## src/rtl/cirno_pkg.sv

```systemverilog
// cirno_pkg: shared types, opcode constants and widths for the Cirno CPU
package cirno_pkg;
    localparam int PC_W   = 9;
    localparam int DATA_W = 8;
    localparam int INST_W = 9;

    typedef enum logic [2:0] {
        T_NONE     = 3'd0,
        T_ALU      = 3'd1,
        T_IMM_CTRL = 3'd2,
        T_MOVE     = 3'd3,
        T_REG_CTRL = 3'd4,
        T_STORE    = 3'd5,
        T_LOAD     = 3'd6
    } inst_type_e;

    localparam logic [3:0] F_ADD  = 4'd0;
    localparam logic [3:0] F_SUB  = 4'd1;
    localparam logic [3:0] F_AND  = 4'd2;
    localparam logic [3:0] F_OR   = 4'd3;
    localparam logic [3:0] F_XOR  = 4'd4;
    localparam logic [3:0] F_CMP  = 4'd5;
    localparam logic [3:0] F_SH   = 4'd6;
    localparam logic [3:0] F_INCC = 4'd7;
    localparam logic [3:0] F_ANDI = 4'd8;
    localparam logic [3:0] F_SHRI = 4'd9;
    localparam logic [3:0] F_SHLI = 4'd10;
    localparam logic [3:0] F_MV   = 4'd11;
    localparam logic [3:0] F_CTRL = 4'd12;
    localparam logic [3:0] F_RSVD = 4'd13;
    localparam logic [3:0] F_ST   = 4'd14;
    localparam logic [3:0] F_LD   = 4'd15;

    localparam logic [1:0] OP_JMPI  = 2'd0;
    localparam logic [1:0] OP_BEQI  = 2'd1;
    localparam logic [1:0] OP_MOVIL = 2'd2;
    localparam logic [1:0] OP_MOVIH = 2'd3;

    localparam logic [1:0] C_JMP  = 2'd0;
    localparam logic [1:0] C_BEQ  = 2'd1;
    localparam logic [1:0] C_NIL  = 2'd2;
    localparam logic [1:0] C_HALT = 2'd3;

    function automatic logic [PC_W-1:0] sext6(input logic [5:0] v);
        return {{(PC_W-6){v[5]}}, v};
    endfunction
endpackage

```

## src/rtl/cirno_alu_core.sv

```systemverilog
// cirno_alu_core: combinational R-type datapath; st/ld/mv pass y through
module cirno_alu_core
    import cirno_pkg::*;
(
    input  logic [3:0]        funct,
    input  logic [DATA_W-1:0] x,
    input  logic [DATA_W-1:0] y,
    input  logic [1:0]        imm,
    input  logic              carry,
    output logic [DATA_W-1:0] result,
    output logic              carry_next,
    output logic              eq
);
    logic [2:0] sh_i;
    assign sh_i = {1'b0, imm} + 3'd1;
    assign eq = x == y;
    always_comb begin
        result = '0;
        carry_next = carry;
        case (funct)
            F_ADD:  {carry_next, result} = {1'b0, x} + {1'b0, y};
            F_SUB: begin
                result = x - y;
                carry_next = x < y;
            end
            F_AND:  result = x & y;
            F_OR:   result = x | y;
            F_XOR:  result = x ^ y;
            F_SH:   result = y[3] ? x >> y[2:0] : x << y[2:0];
            F_INCC: {carry_next, result} = {1'b0, x} + {8'b0, carry};
            F_ANDI: result = x & {6'b0, imm};
            F_SHRI: result = x >> sh_i;
            F_SHLI: result = x << sh_i;
            F_MV, F_ST, F_LD: result = y;
            default: result = '0;
        endcase
    end
endmodule

```

## src/rtl/cirno_fetch_exec.sv

```systemverilog
// cirno_fetch_exec: PC, instruction register, decode registers and execute stage
// sequenced by fetch/decode/alu strobes (init > fetch > decode > alu).
module cirno_fetch_exec
    import cirno_pkg::*;
(
    input  logic              clk,
    input  logic              rst_n,
    input  logic              init,
    input  logic [PC_W-1:0]   start_addr,
    input  logic              fetch_en,
    input  logic              decode_en,
    input  logic              alu_en,
    output logic [PC_W-1:0]   imem_addr,
    input  logic [INST_W-1:0] imem_rdata,
    input  logic [DATA_W-1:0] x,
    input  logic [DATA_W-1:0] y,
    output logic [2:0]        inst_type,
    output logic [3:0]        funct,
    output logic [1:0]        r1,
    output logic [1:0]        r2,
    output logic [5:0]        immediate,
    output logic              wb,
    output logic [DATA_W-1:0] result,
    output logic              cmp_flag,
    output logic              carry,
    output logic              done
);
    logic [PC_W-1:0]   pc;
    logic [INST_W-1:0] inst_q;
    inst_type_e        type_q, d_type;
    logic              itype_q;
    logic              d_i, d_wb, d_jump, d_halt;
    logic [1:0]        d_op2;
    logic [3:0]        d_f;
    logic [DATA_W-1:0] alu_res;
    logic              alu_c, alu_eq;

    assign imem_addr = pc;
    assign inst_type = type_q;

    always_comb begin
        d_i = inst_q[8];
        d_op2 = inst_q[7:6];
        d_f = inst_q[7:4];
        d_type = d_i ? (d_op2[1] ? T_MOVE : T_IMM_CTRL)
               : d_f <= F_SHLI ? T_ALU
               : d_f == F_MV ? T_MOVE
               : d_f == F_CTRL ? (inst_q[1] ? T_IMM_CTRL : T_REG_CTRL)
               : d_f == F_ST ? T_STORE
               : d_f == F_LD ? T_LOAD : T_IMM_CTRL;
        d_wb = d_i ? d_op2[1] : (d_type == T_ALU && d_f != F_CMP) || d_f == F_MV || d_f == F_LD;
        d_jump = d_i && (d_op2 == OP_JMPI || (d_op2 == OP_BEQI && cmp_flag));
        d_halt = !d_i && d_f == F_CTRL && inst_q[1:0] == C_HALT;
    end

    cirno_alu_core u_alu (
        .funct      (funct),
        .x          (x),
        .y          (y),
        .imm        (immediate[1:0]),
        .carry      (carry),
        .result     (alu_res),
        .carry_next (alu_c),
        .eq         (alu_eq)
    );

    // I-type ops report funct as {00,op2}; itype_q tells movil/movih apart from mv
    always_ff @(posedge clk or negedge rst_n) begin
        if (!rst_n) begin
            pc <= '0;
            inst_q <= '0;
            type_q <= T_NONE;
            itype_q <= 1'b0;
            funct <= '0;
            r1 <= '0;
            r2 <= '0;
            immediate <= '0;
            wb <= 1'b0;
            result <= '0;
            cmp_flag <= 1'b0;
            carry <= 1'b0;
            done <= 1'b0;
        end else if (init) begin
            pc <= start_addr;
            done <= 1'b0;
        end else if (!done) begin
            if (fetch_en) begin
                inst_q <= imem_rdata;
                pc <= pc + 9'd1;
            end else if (decode_en) begin
                type_q <= d_type;
                itype_q <= d_i;
                funct <= d_i ? {2'b00, d_op2} : d_f;
                r1 <= d_i ? 2'b00 : inst_q[3:2];
                r2 <= d_i ? 2'b00 : inst_q[1:0];
                immediate <= d_i ? inst_q[5:0] : {4'b0, inst_q[1:0]};
                wb <= d_wb;
                if (d_jump) pc <= pc + sext6(inst_q[5:0]);
                if (d_halt) done <= 1'b1;
            end else if (alu_en) begin
                case (type_q)
                    T_ALU: begin
                        if (funct == F_CMP) cmp_flag <= alu_eq;
                        else result <= alu_res;
                        if (funct == F_ADD || funct == F_SUB || funct == F_INCC) carry <= alu_c;
                    end
                    T_MOVE: result <= itype_q ? (funct[0] ? {immediate[3:0], x[3:0]} : {x[7:4], immediate[3:0]}) : alu_res;
                    T_REG_CTRL: if (r2 == C_JMP || cmp_flag) pc <= {1'b0, x};
                    T_STORE, T_LOAD: result <= alu_res;
                    default: ;
                endcase
            end
        end
    end
endmodule

```

## config.mk

```make
export PLATFORM = asap7
export DESIGN_NAME = cirno_fetch_exec
export DESIGN_NICKNAME = d
export VERILOG_FILES = /design/src/rtl/cirno_pkg.sv /design/src/rtl/cirno_alu_core.sv /design/src/rtl/cirno_fetch_exec.sv
export SDC_FILE = /design/constraint.sdc
export NUM_CORES = 1
export LEC_CHECK = 0
export BUFFER_PORTS_ARGS = -buffer_cell BUFx3_ASAP7_75t_R
export CAP_MARGIN = 20
export CELL_PAD_IN_SITES_DETAIL_PLACEMENT = 1
export CELL_PAD_IN_SITES_GLOBAL_PLACEMENT = 1
export CORE_UTILIZATION = 30
export CORNER = BC
export CTS_CLUSTER_DIAMETER = 30
export DETAILED_ROUTE_END_ITERATION = 6
export GPL_TIMING_DRIVEN = 0
export PLACE_DENSITY = 0.67
export SLEW_MARGIN = 5
export SYNTH_ARGS = -nofsm -noshare
export SYNTH_HDL_FRONTEND = slang
export SYNTH_SLANG_ARGS = --single-unit
```

## constraint.sdc

```tcl
# times in ps, capacitances in fF
create_clock -name clk -period 345 [get_ports clk]
set_input_delay 17.25 -clock clk [delete_from_list [all_inputs] [get_ports clk]]
set_output_delay 17.25 -clock clk [all_outputs]
set_load 10 [all_outputs]
```

==> flow_metrics.py, run 1 <==
metrics = {
    "pwr": {
        "clockPowerShare": 0.095,
        "switching_share": 0.486,
        "p_leak_nw": 57.4,
        "p_int_mw": 0.649,
        "switching_power_mw": 0.613,
        "p_seq_frac": 0.221,
        "p_total_mw": 1.26,
        "comb_power_share": 0.683,
        "power_density_nw_per_um2": 13000,
        "peakVddDrop_mv": 6.81,
    },
    "global_routing": {
        "grt_pass1_vias": 6837,
        "track_usage": 0.0914,
        "grt_max_degree": 34,
        "grt_first_pass_wirelength_mm": 3.95,
        "grt_util_m4": 0.0172,
        "use_m3": 0.189,
        "grt_overflow": 0,
        "busiest_layer": "M2",
        "grt.m2_usage": 0.223,
    },
    "yosys": {
        "synth_adder_area_share": 0.0444,
        "avgSynthCellArea_um2": 0.115,
        "postSynthCellCount": 713,
        "synth_compound_area_frac": 0.298,
        "synth_comb_area_leader": "compound AO/OA/AOI/OAI gates",
        "yosys.area_share.simple": 0.262,
        "syn_area_um2": 82.2,
        "synth_seq_cells": 48,
        "yosysWarnings": 1,
        "ys_seq_area_frac": 0.221,
        "ys_types": 43,
        "async_flop_share": 1.00,
        "ys.flop_type": "DFFASRHQNx1",
        "synth_xor_area_frac": 0.0685,
    },
    "sta": {
        "fin_crit_ps": 310,
        "slew_violations": 0,
        "finalSetupTns_ps": 0,
        "rsz0062_at_grt": "no",
        "clock_skew_ps": 3.70,
        "finalHoldViolCount": 0,
        "worstMarginPinSlew_ps": 91.9,
        "min_period_over_period": 0.899,
        "max-slew-margin-rel": 0.713,
        "fmax_mhz": 3230,
        "finalSetupViolCount": 0,
    },
    "cells_and_area": {
        "nFillCells": 1771,
        "nNetsFinal": 912,
        "finalNonFillerCells": 988,
        "drive_above_1_share": 0.415,
        "post-route-cell-area_um2": 96.8,
        "insertedDiodeCount": 0,
        "syn_to_final_growth_pct": 17.8,
        "postLayoutCoreUtil": 0.363,
    },
    "place": {
        "gp_congestion": 0.601,
        "postPlaceCellArea_um2": 93.7,
        "dp_cells": 948,
        "hpwl_mm": 2.03,
        "port-buffer-count": 68,
    },
    "detailed_routing": {
        "drt_wl_total_mm": 2.66,
        "wl_m3_mm": 1.32,
        "route.m4.wl_um": 220,
        "drc_errors": 0,
        "wl_per_cell_um": 2.69,
        "wl_m2_mm": 1.07,
        "vias_per_cell": 7.69,
        "drt-pass1-iter-count": 4,
        "drt_iter0_drc": 155,
        "dr_total_vias": 7602,
        "ant_nets": 0,
    },
    "clocking": {
        "cts_setup_buffers": 0,
        "cts_tree": "done",
        "cts-root-buf": "BUFx4",
        "h-tree-depth": 2,
        "clock_path_buffers": 2,
        "cts_resized": 0,
        "clk_pin_slew_ps": 23,
        "cts_hold_buf": 31,
        "cts_sinks": 48,
        "numCtsBuffers": 5,
        "clk_latency_ps": 46,
    },
    "floorplan": {
        "rows": 60,
        "ios": 78,
        "core_um2": 267,
        "fp.dieH_um": 18.5,
        "dieArea_um2": 344,
        "initial_core_util": 0.308,
        "die_w_um": 18.5,
    },
    "setup_path": {
        "crit_type": "reg2reg",
        "cp.required_ps": 380,
        "endpoint_kind": "register",
        "arrival_ps": 345,
        "worstPathMaxFanout": 5,
        "startpoint_type": "register",
    },
    "flow_run": {
        "drv_cap": 0,
    },
    "status": {
        "status": "finished clean",
    },
    "hold_path": {
        "hold_class": "in2reg",
    },
}
## through the flow
stage          hold slack (ps)  worst slack, ps
2_1_floorplan            0.347             33.6
3_3_place_gp              31.2             32.9
3_5_place_dp              31.4             34.5
4_1_cts                  0.341             34.6
5_1_grt                  0.913             24.6
6_report                  2.07             34.9
## synth_stat cells (4+ instances only)
| master | count | area [um2] |
|---|---|---|
| DFFASRHQNx1 | 48 | 18.2 |
| BUFx3 | 4 | 0.350 |
| FAx1 | 5 | 1.02 |
| AO221x1 | 20 | 2.92 |
| AND3x1 | 36 | 3.15 |
| AOI21x1 | 9 | 1.05 |
| OAI21x1 | 18 | 2.10 |
| MAJx2 | 20 | 2.62 |
| OR2x2 | 12 | 1.05 |
| NAND2x1 | 42 | 3.67 |
| OA211x2 | 37 | 4.32 |
| AND4x1 | 19 | 1.94 |
| INVx1 | 78 | 3.41 |
| OAI22x1 | 5 | 0.729 |
| AO32x1 | 9 | 1.05 |
| XNOR2x2 | 29 | 4.65 |
| XOR2x2 | 5 | 0.802 |
| OR5x1 | 4 | 0.467 |
| AND5x1 | 4 | 0.467 |
| OA21x2 | 33 | 3.37 |
| OR4x1 | 16 | 1.63 |
| AND2x2 | 38 | 3.32 |
| AO22x1 | 6 | 0.787 |
| AO21x1 | 72 | 6.30 |
| NOR2x1 | 29 | 2.54 |
| BUFx2 | 58 | 4.23 |
| OR3x1 | 34 | 2.97 |
## path summary, 6_finish.rpt
kind | startpoint | endpoint | slack (ps) | cells after the start
setup / recovery | inst_q[1] | imem_addr[7] | 35 | 12
hold / removal | start_addr[1] | imem_addr[1] | 2 | 5
setup reg to reg | inst_q[1] | imem_addr[7] | 35 | 12
hold reg to reg | r1[1] | r1[1] | 39 | 1
max in group asynchronous | rst_n | immediate[0] | 278 | 5
min in group asynchronous | rst_n | inst_q[8] | 9 | 4
## final cells by class
type	instances	area [um2]	share of cell area
Multi-Input combinational cell	517	55.3	0.571
Tie cell	48	2.10	0.0217
Timing Repair Buffer	100	8.28	0.0856
Clock buffer	5	0.510	0.00527
Inverter	82	3.66	0.0378
Clock inverter	3	0.277	0.00286
Buffer	65	4.96	0.0512
Sequential cell	48	18.2	0.188
Tap cell	120	3.50	0.0362
## cell families (layout without fill, tap and decap cells)
logic type | count (synthesis) | after routing
XOR/XNOR | 35 | 35
other | 1 | 48
flip-flops | 48 | 48
adder cells (fa/ha/maj) | 25 | 25
buffers and inverters | 147 | 255
AND/OR/NAND/NOR | 236 | 236
AO/OA/AOI/OAI | 221 | 221
## worst max-delay path: stages (launching register included)
cell	delay, ps
DFFASRHQNx1	59
INVx1	21
FAx1	29
INVx1	14
FAx1	26
MAJx2	23
MAJx2	21
AND3x1	18
AO21x1	14
XNOR2x2	26
NAND2x1	7
AO221x1	24
AO22x1	16
## flip-flops by register name, summed over array words and instances, names as in the netlist
name and flops:
done 1, immediate 6, imem_addr 9, itype_q 1
r2 2, funct 4, wb 1, carry 1
r1 2, inst_type 3, inst_q 9, cmp_flag 1
result 8
## per-layer routing
| layer | part of all wire | up-vias |
|---|---|---|
| M4 | 0.083 | 47 |
| M1 | - | 2770 |
| M6 | 0 | 0 |
| M3 | 0.50 | 442 |
| M7 | 0 | - |
| M5 | 0.017 | 0 |
| M2 | 0.40 | 4343 |
## cell usage in the layout (no fill, tap or decap), drive strengths merged, types with 5 or more instances in the layout
cell and count:
OR4 16, AOI21 9, OR2 13, INV 85, TIEHI 48, OR3 34, XOR2 5, MAJ 20
OA21 33, AO21 74, NOR2 29, OAI22 5, DFFASRHQN 48, NAND2 42, AND2 38, FA 5
OAI21 18, BUF 170, AND3 36, AO22 6, AO221 20, AND4 19, OA211 37, XNOR2 30
AO32 9
## power by group through the flow
stage	clock [mW]	combinational, mW	sequential, mW
global route	0.129	0.890	0.283
CTS	0.122	0.860	0.280
detailed placement	0	0.850	0.286
global placement	0	0.848	0.285
floorplan	0	0.688	0.279
finish	0.120	0.862	0.279
No activity file was read; power rests on OpenSTA's default activity.
==> inputs of run 2 (changes only) <==
Settings changed: CELL_PAD_IN_SITES_DETAIL_PLACEMENT 1 to unset, CELL_PAD_IN_SITES_GLOBAL_PLACEMENT 1 to unset, CORE_MARGIN set to 1, PLACE_DENSITY 0.67 to 0.57, RECOVER_POWER set to 100.
==> flow_metrics.py, run 2 (same netlist as run 1, synthesis figures left out) <==
metrics = {
    "setup_path": {
        "crit_path_max_incr_delay_ps": 60,
        "crit_type": "reg2reg",
        "path_delay_family": "adder cells",
        "rr_worst_depth": 12,
        "arrival_ps": 344,
        "worstPathMaxFanout": 5,
        "startpoint_type": "register",
        "cp.required_ps": 379,
        "ff2ff_setup_slack_ps": 35,
        "r2r-start": "inst_q[1]",
        "path_cells": "INVx1 > FAx1 > INVx1 > FAx1 > MAJx2 > MAJx2 > AND3x1 > AO21x1 > XNOR2x2 > NAND2x1 > AO221x1 > AO22x1",
        "cp_num_buf_inv": 2,
        "endpoint_kind": "register",
        "slowest_stage": "DFFASRHQNx1",
        "reg2reg_to": "imem_addr[7]",
    },
    "sta": {
        "max-slew-margin-rel": 0.541,
        "finalSetupViolCount": 0,
        "hold_slack_ps": 3.04,
        "min_period_over_period": 0.898,
        "clock_skew_ps": 3.85,
        "layout_setup_ws_ps": 35.3,
        "rsz0062_at_grt": "no",
        "worstMarginPinSlew_ps": 147,
        "finalSetupTns_ps": 0,
        "fin_crit_ps": 310,
        "fmax_mhz": 3230,
        "finalHoldViolCount": 0,
        "slew_violations": 0,
    },
    "cells_and_area": {
        "nNetsFinal": 911,
        "insertedDiodeCount": 0,
        "syn_to_final_growth_pct": 16.9,
        "nFillCells": 1376,
        "drive_above_1_share": 0.413,
        "post-route-cell-area_um2": 96.1,
        "multiInputGateArea_um2": 55.3,
        "final_cell_mix": "130 x BUFx2, 79 x INVx1, 72 x AO21x1",
        "final_common_cell": "BUFx2",
        "seqCellArea_um2": 18.2,
        "finalNonFillerCells": 987,
    },
    "clocking": {
        "numCtsBuffers": 5,
        "cts_tree": "done",
        "clock_path_buffers": 2,
        "cts_sinks": 48,
        "cts_resized": 0,
        "clk_latency_ps": 46,
        "clk_pin_slew_ps": 23,
        "cts-root-buf": "BUFx4",
        "h-tree-depth": 2,
    },
    "global_routing": {
        "grt_pass1_vias": 6574,
        "grt_overflow": 0,
        "grt_first_pass_wirelength_mm": 3.70,
        "grt_max_degree": 41,
        "track_usage": 0.0849,
    },
    "detailed_routing": {
        "vias_per_cell": 7.64,
        "dr_total_vias": 7543,
        "drt_iter0_drc": 145,
        "wl_m2_um": 951,
        "wl_m3_mm": 1.24,
        "drt-pass1-iter-count": 4,
        "route.m4.wl_um": 267,
        "drc_errors": 0,
        "drt_wl_total_mm": 2.50,
        "wl_per_cell_um": 2.54,
        "highest-signal-layer": "M5",
        "ant_nets": 0,
    },
    "hold_path": {
        "hold_class": "in2reg",
        "worstHoldStart": "start_addr[1]",
        "worstHoldEndpoint": "imem_addr[1]",
        "hold_depth": 5,
    },
    "status": {
        "status": "finished clean",
    },
    "floorplan": {
        "ios": 78,
        "fp.dieH_um": 18.5,
        "die_w_um": 18.5,
        "rows": 60,
        "initial_core_util": 0.308,
        "core_um2": 267,
        "dieArea_um2": 344,
    },
    "place": {
        "port-buffer-count": 68,
        "dp_slack_ps": 37.4,
        "hpwl_mm": 1.90,
        "postPlaceCellArea_um2": 93.7,
        "dp_cells": 948,
        "gp_congestion": 0.636,
    },
    "pwr": {
        "p_int_mw": 0.631,
        "power_density_nw_per_um2": 12900,
        "peakVddDrop_mv": 6.29,
        "clockPowerShare": 0.096,
        "p_seq_frac": 0.226,
        "p_leak_nw": 56.3,
        "comb_power_share": 0.678,
        "switching_share": 0.489,
        "switching_power_mw": 0.604,
    },
    "flow_run": {
        "drv_cap": 0,
    },
}
## run 2: power by group through the flow
stage | sequential (mW) | clock (mW) | combinational (mW)
after CTS | 0.280 | 0.120 | 0.855
after global routing | 0.283 | 0.126 | 0.865
after floorplan | 0.279 | 0 | 0.688
after detailed placement | 0.285 | 0 | 0.845
after global placement | 0.285 | 0 | 0.845
final | 0.279 | 0.119 | 0.837
## run 2: repair_timing
action,CTS,global route
hold buffers,31,0
setup buffers,0,0
hold endpoints to repair,67,0
## run 2: worst register-to-register path: cells and delay by family, from the launching register on
family	cells	stage delay [ps]
and+or+nand+nor	2	26
xor gates and xnor gates	1	25
AOI/OAI and AO/OA	3	52
DFF	1	60
adders and majority gates	4	99
buffers and inverters	2	37
## run 2: through the flow
step	utilization	power, mW
after detailed placement	0.351	1.13
after floorplan	-	0.967
after CTS	0.362	1.25
after global routing	0.360	1.27
final	0.360	1.23
after global placement	0.351	1.13
## run 2: how the worst max path moves through the flow
| stage | from | end | cells past startpoint |
|---|---|---|---|
| floorplan | imem_addr[1] | imem_addr[7] | 12 |
| global placement | x[1] | result[4] | 11 |
| detailed placement | x[1] | result[4] | 11 |
| CTS | inst_q[1] | imem_addr[7] | 12 |
| global route | inst_q[1] | imem_addr[7] | 12 |
| finish | inst_q[1] | imem_addr[7] | 12 |
## run 2: per-layer routing
layer / track usage / vias to the layer above
M1: - / 2766
M2: 0.206 / 4193
M5: 0.0106 / 0
M3: 0.176 / 523
M4: 0.0182 / 61
M6: 0 / 0
M7: 0 / -
## run 2: layout make-up
type / count / area share
Tie cell: 48 / 0.0219
Tap cell: 120 / 0.0364
Clock buffer: 5 / 0.00531
Sequential cell: 48 / 0.189
Multi-Input combinational cell: 517 / 0.576
Clock inverter: 3 / 0.00273
Timing Repair Buffer: 99 / 0.0795
Inverter: 82 / 0.0379
Buffer: 65 / 0.0513
==> inputs of run 3 (changes only) <==
Settings changed: PLACE_DENSITY 0.57 to unset, PLACE_DENSITY_LB_ADDON set to 0.2.
==> flow_metrics.py, run 3 (same netlist as run 1, synthesis figures left out) <==
metrics = {
    "status": {
        "status": "finished clean",
    },
    "sta": {
        "slew_violations": 0,
        "fmax_mhz": 3230,
        "worstMarginPinSlew_ps": 175,
        "fin_crit_ps": 310,
        "finalSetupViolCount": 0,
        "max-slew-margin-rel": 0.454,
        "rsz0062_at_grt": "no",
        "finalSetupTns_ps": 0,
        "hold_slack_ps": 2.71,
        "clock_skew_ps": 4.65,
        "min_period_over_period": 0.898,
        "finalHoldViolCount": 0,
    },
    "floorplan": {
        "core_um2": 267,
        "dieArea_um2": 344,
        "initial_core_util": 0.308,
        "die_w_um": 18.5,
        "fp.dieH_um": 18.5,
        "rows": 60,
        "ios": 78,
    },
    "detailed_routing": {
        "drt_iter0_drc": 155,
        "wl_per_cell_um": 2.61,
        "vias_per_cell": 7.61,
        "ant_nets": 0,
        "drt-pass1-iter-count": 4,
        "drc_errors": 0,
        "dr_total_vias": 7510,
        "drt_wl_total_mm": 2.57,
    },
    "pwr": {
        "peakVddDrop_mv": 6.07,
        "power_density_nw_per_um2": 12900,
        "p_leak_nw": 56.4,
    },
    "setup_path": {
        "crit_type": "reg2reg",
        "arrival_ps": 344,
        "reg2reg_to": "imem_addr[7]",
        "endpoint_kind": "register",
        "path_delay_family": "adder cells",
        "ff2ff_setup_slack_ps": 35,
        "cp.required_ps": 379,
        "rr_worst_depth": 12,
        "r2r-start": "inst_q[1]",
        "slowest_stage": "DFFASRHQNx1",
        "crit_path_max_incr_delay_ps": 59,
        "startpoint_type": "register",
        "worstPathMaxFanout": 5,
        "path_cells": "INVx1 > FAx1 > INVx1 > FAx1 > MAJx2 > MAJx2 > AND3x1 > AO21x1 > XNOR2x2 > NAND2x1 > AO221x1 > AO22x1",
        "cp_num_buf_inv": 2,
    },
    "global_routing": {
        "grt_util_m4": 0.0234,
        "busiest_layer": "M2",
        "grt_max_degree": 43,
        "grt.m2_usage": 0.210,
        "use_m3": 0.182,
        "grt_pass1_vias": 6572,
        "grt_overflow": 0,
        "grt_first_pass_wirelength_mm": 3.83,
        "track_usage": 0.0884,
    },
    "clocking": {
        "clk_latency_ps": 46,
        "cts_tree": "done",
        "numCtsBuffers": 5,
        "cts_setup_buffers": 0,
        "cts_resized": 0,
        "clk_pin_slew_ps": 25,
        "h-tree-depth": 2,
        "clock_path_buffers": 2,
        "cts_sinks": 48,
        "cts-root-buf": "BUFx4",
    },
    "cells_and_area": {
        "final_cell_mix": "129 x BUFx2, 79 x INVx1, 72 x AO21x1",
        "nNetsFinal": 911,
        "finalNonFillerCells": 987,
        "nFillCells": 1457,
        "insertedDiodeCount": 0,
        "drive_above_1_share": 0.413,
        "syn_to_final_growth_pct": 17.0,
        "post-route-cell-area_um2": 96.1,
        "final_common_cell": "BUFx2",
    },
    "hold_path": {
        "worstHoldEndpoint": "inst_q[0]",
        "worstHoldStart": "imem_rdata[0]",
        "hold_class": "in2reg",
        "hold_depth": 4,
    },
    "place": {
        "port-buffer-count": 68,
        "hpwl_mm": 1.95,
        "postPlaceCellArea_um2": 93.7,
        "gp_congestion": 0.610,
        "dp_cells": 948,
    },
    "flow_run": {
        "drv_cap": 0,
    },
}
run 3: metrics by stage:
stage | total power [mW] | util | setup WS (ps)
floorplan | 0.967 | - | 33.6
global placement | 1.13 | 0.351 | 33.9
detailed placement | 1.13 | 0.351 | 37.2
CTS | 1.26 | 0.362 | 34.9
global route | 1.28 | 0.360 | 24.9
finish | 1.23 | 0.360 | 35.1
run 3: where the power goes:
part	leakage, nW	internal (mW)	switching, mW
combinational	50.3	0.349	0.490
clock	0.576	0.0409	0.0768
sequential	5.52	0.242	0.0370
run 3: how the worst max path moves through the flow:
stage | cells past startpoint | slack [ps] | to | from
after global routing | 12 | 25 | imem_addr[7] | inst_q[1]
after CTS | 12 | 35 | imem_addr[7] | inst_q[1]
after detailed placement | 11 | 37 | result[4] | x[1]
final | 12 | 35 | imem_addr[7] | inst_q[1]
after floorplan | 12 | 34 | imem_addr[7] | imem_addr[1]
after global placement | 11 | 34 | result[4] | x[1]
run 3: area by class of cell:
| class | count | area, um2 | share of cell area |
|---|---|---|---|
| clock inverter | 3 | 0.262 | 0.00273 |
| timing repair buffer | 99 | 7.64 | 0.0795 |
| buffer | 65 | 4.94 | 0.0514 |
| multi-input combinational | 517 | 55.3 | 0.575 |
| tap | 120 | 3.50 | 0.0364 |
| inverter | 82 | 3.65 | 0.0379 |
| sequential | 48 | 18.2 | 0.189 |
| clock buffer | 5 | 0.510 | 0.00531 |
| tie | 48 | 2.10 | 0.0218 |
run 3: layer usage:
metal  wire (um)  up-vias
M1             -     2766
M2          1010     4192
M3          1270      492
M4           242       60
M5            48        0
M6             0        0
M7             0        -
run 3: repair_timing:
item / 4_1_cts / 5_1_grt
endpoints found under the setup margin: 0 / 0
hold buffers: 31 / 0
hold endpoints to repair: 67 / 0
run 3: worst register-to-register path: stages, from the launching register on:
cell and delay (ps):
DFFASRHQNx1 59, INVx1 23, FAx1 29, INVx1 14, FAx1 26, MAJx2 24, MAJx2 21, AND3x1 18
AO21x1 13, XNOR2x2 26, NAND2x1 7, AO221x1 23, AO22x1 16
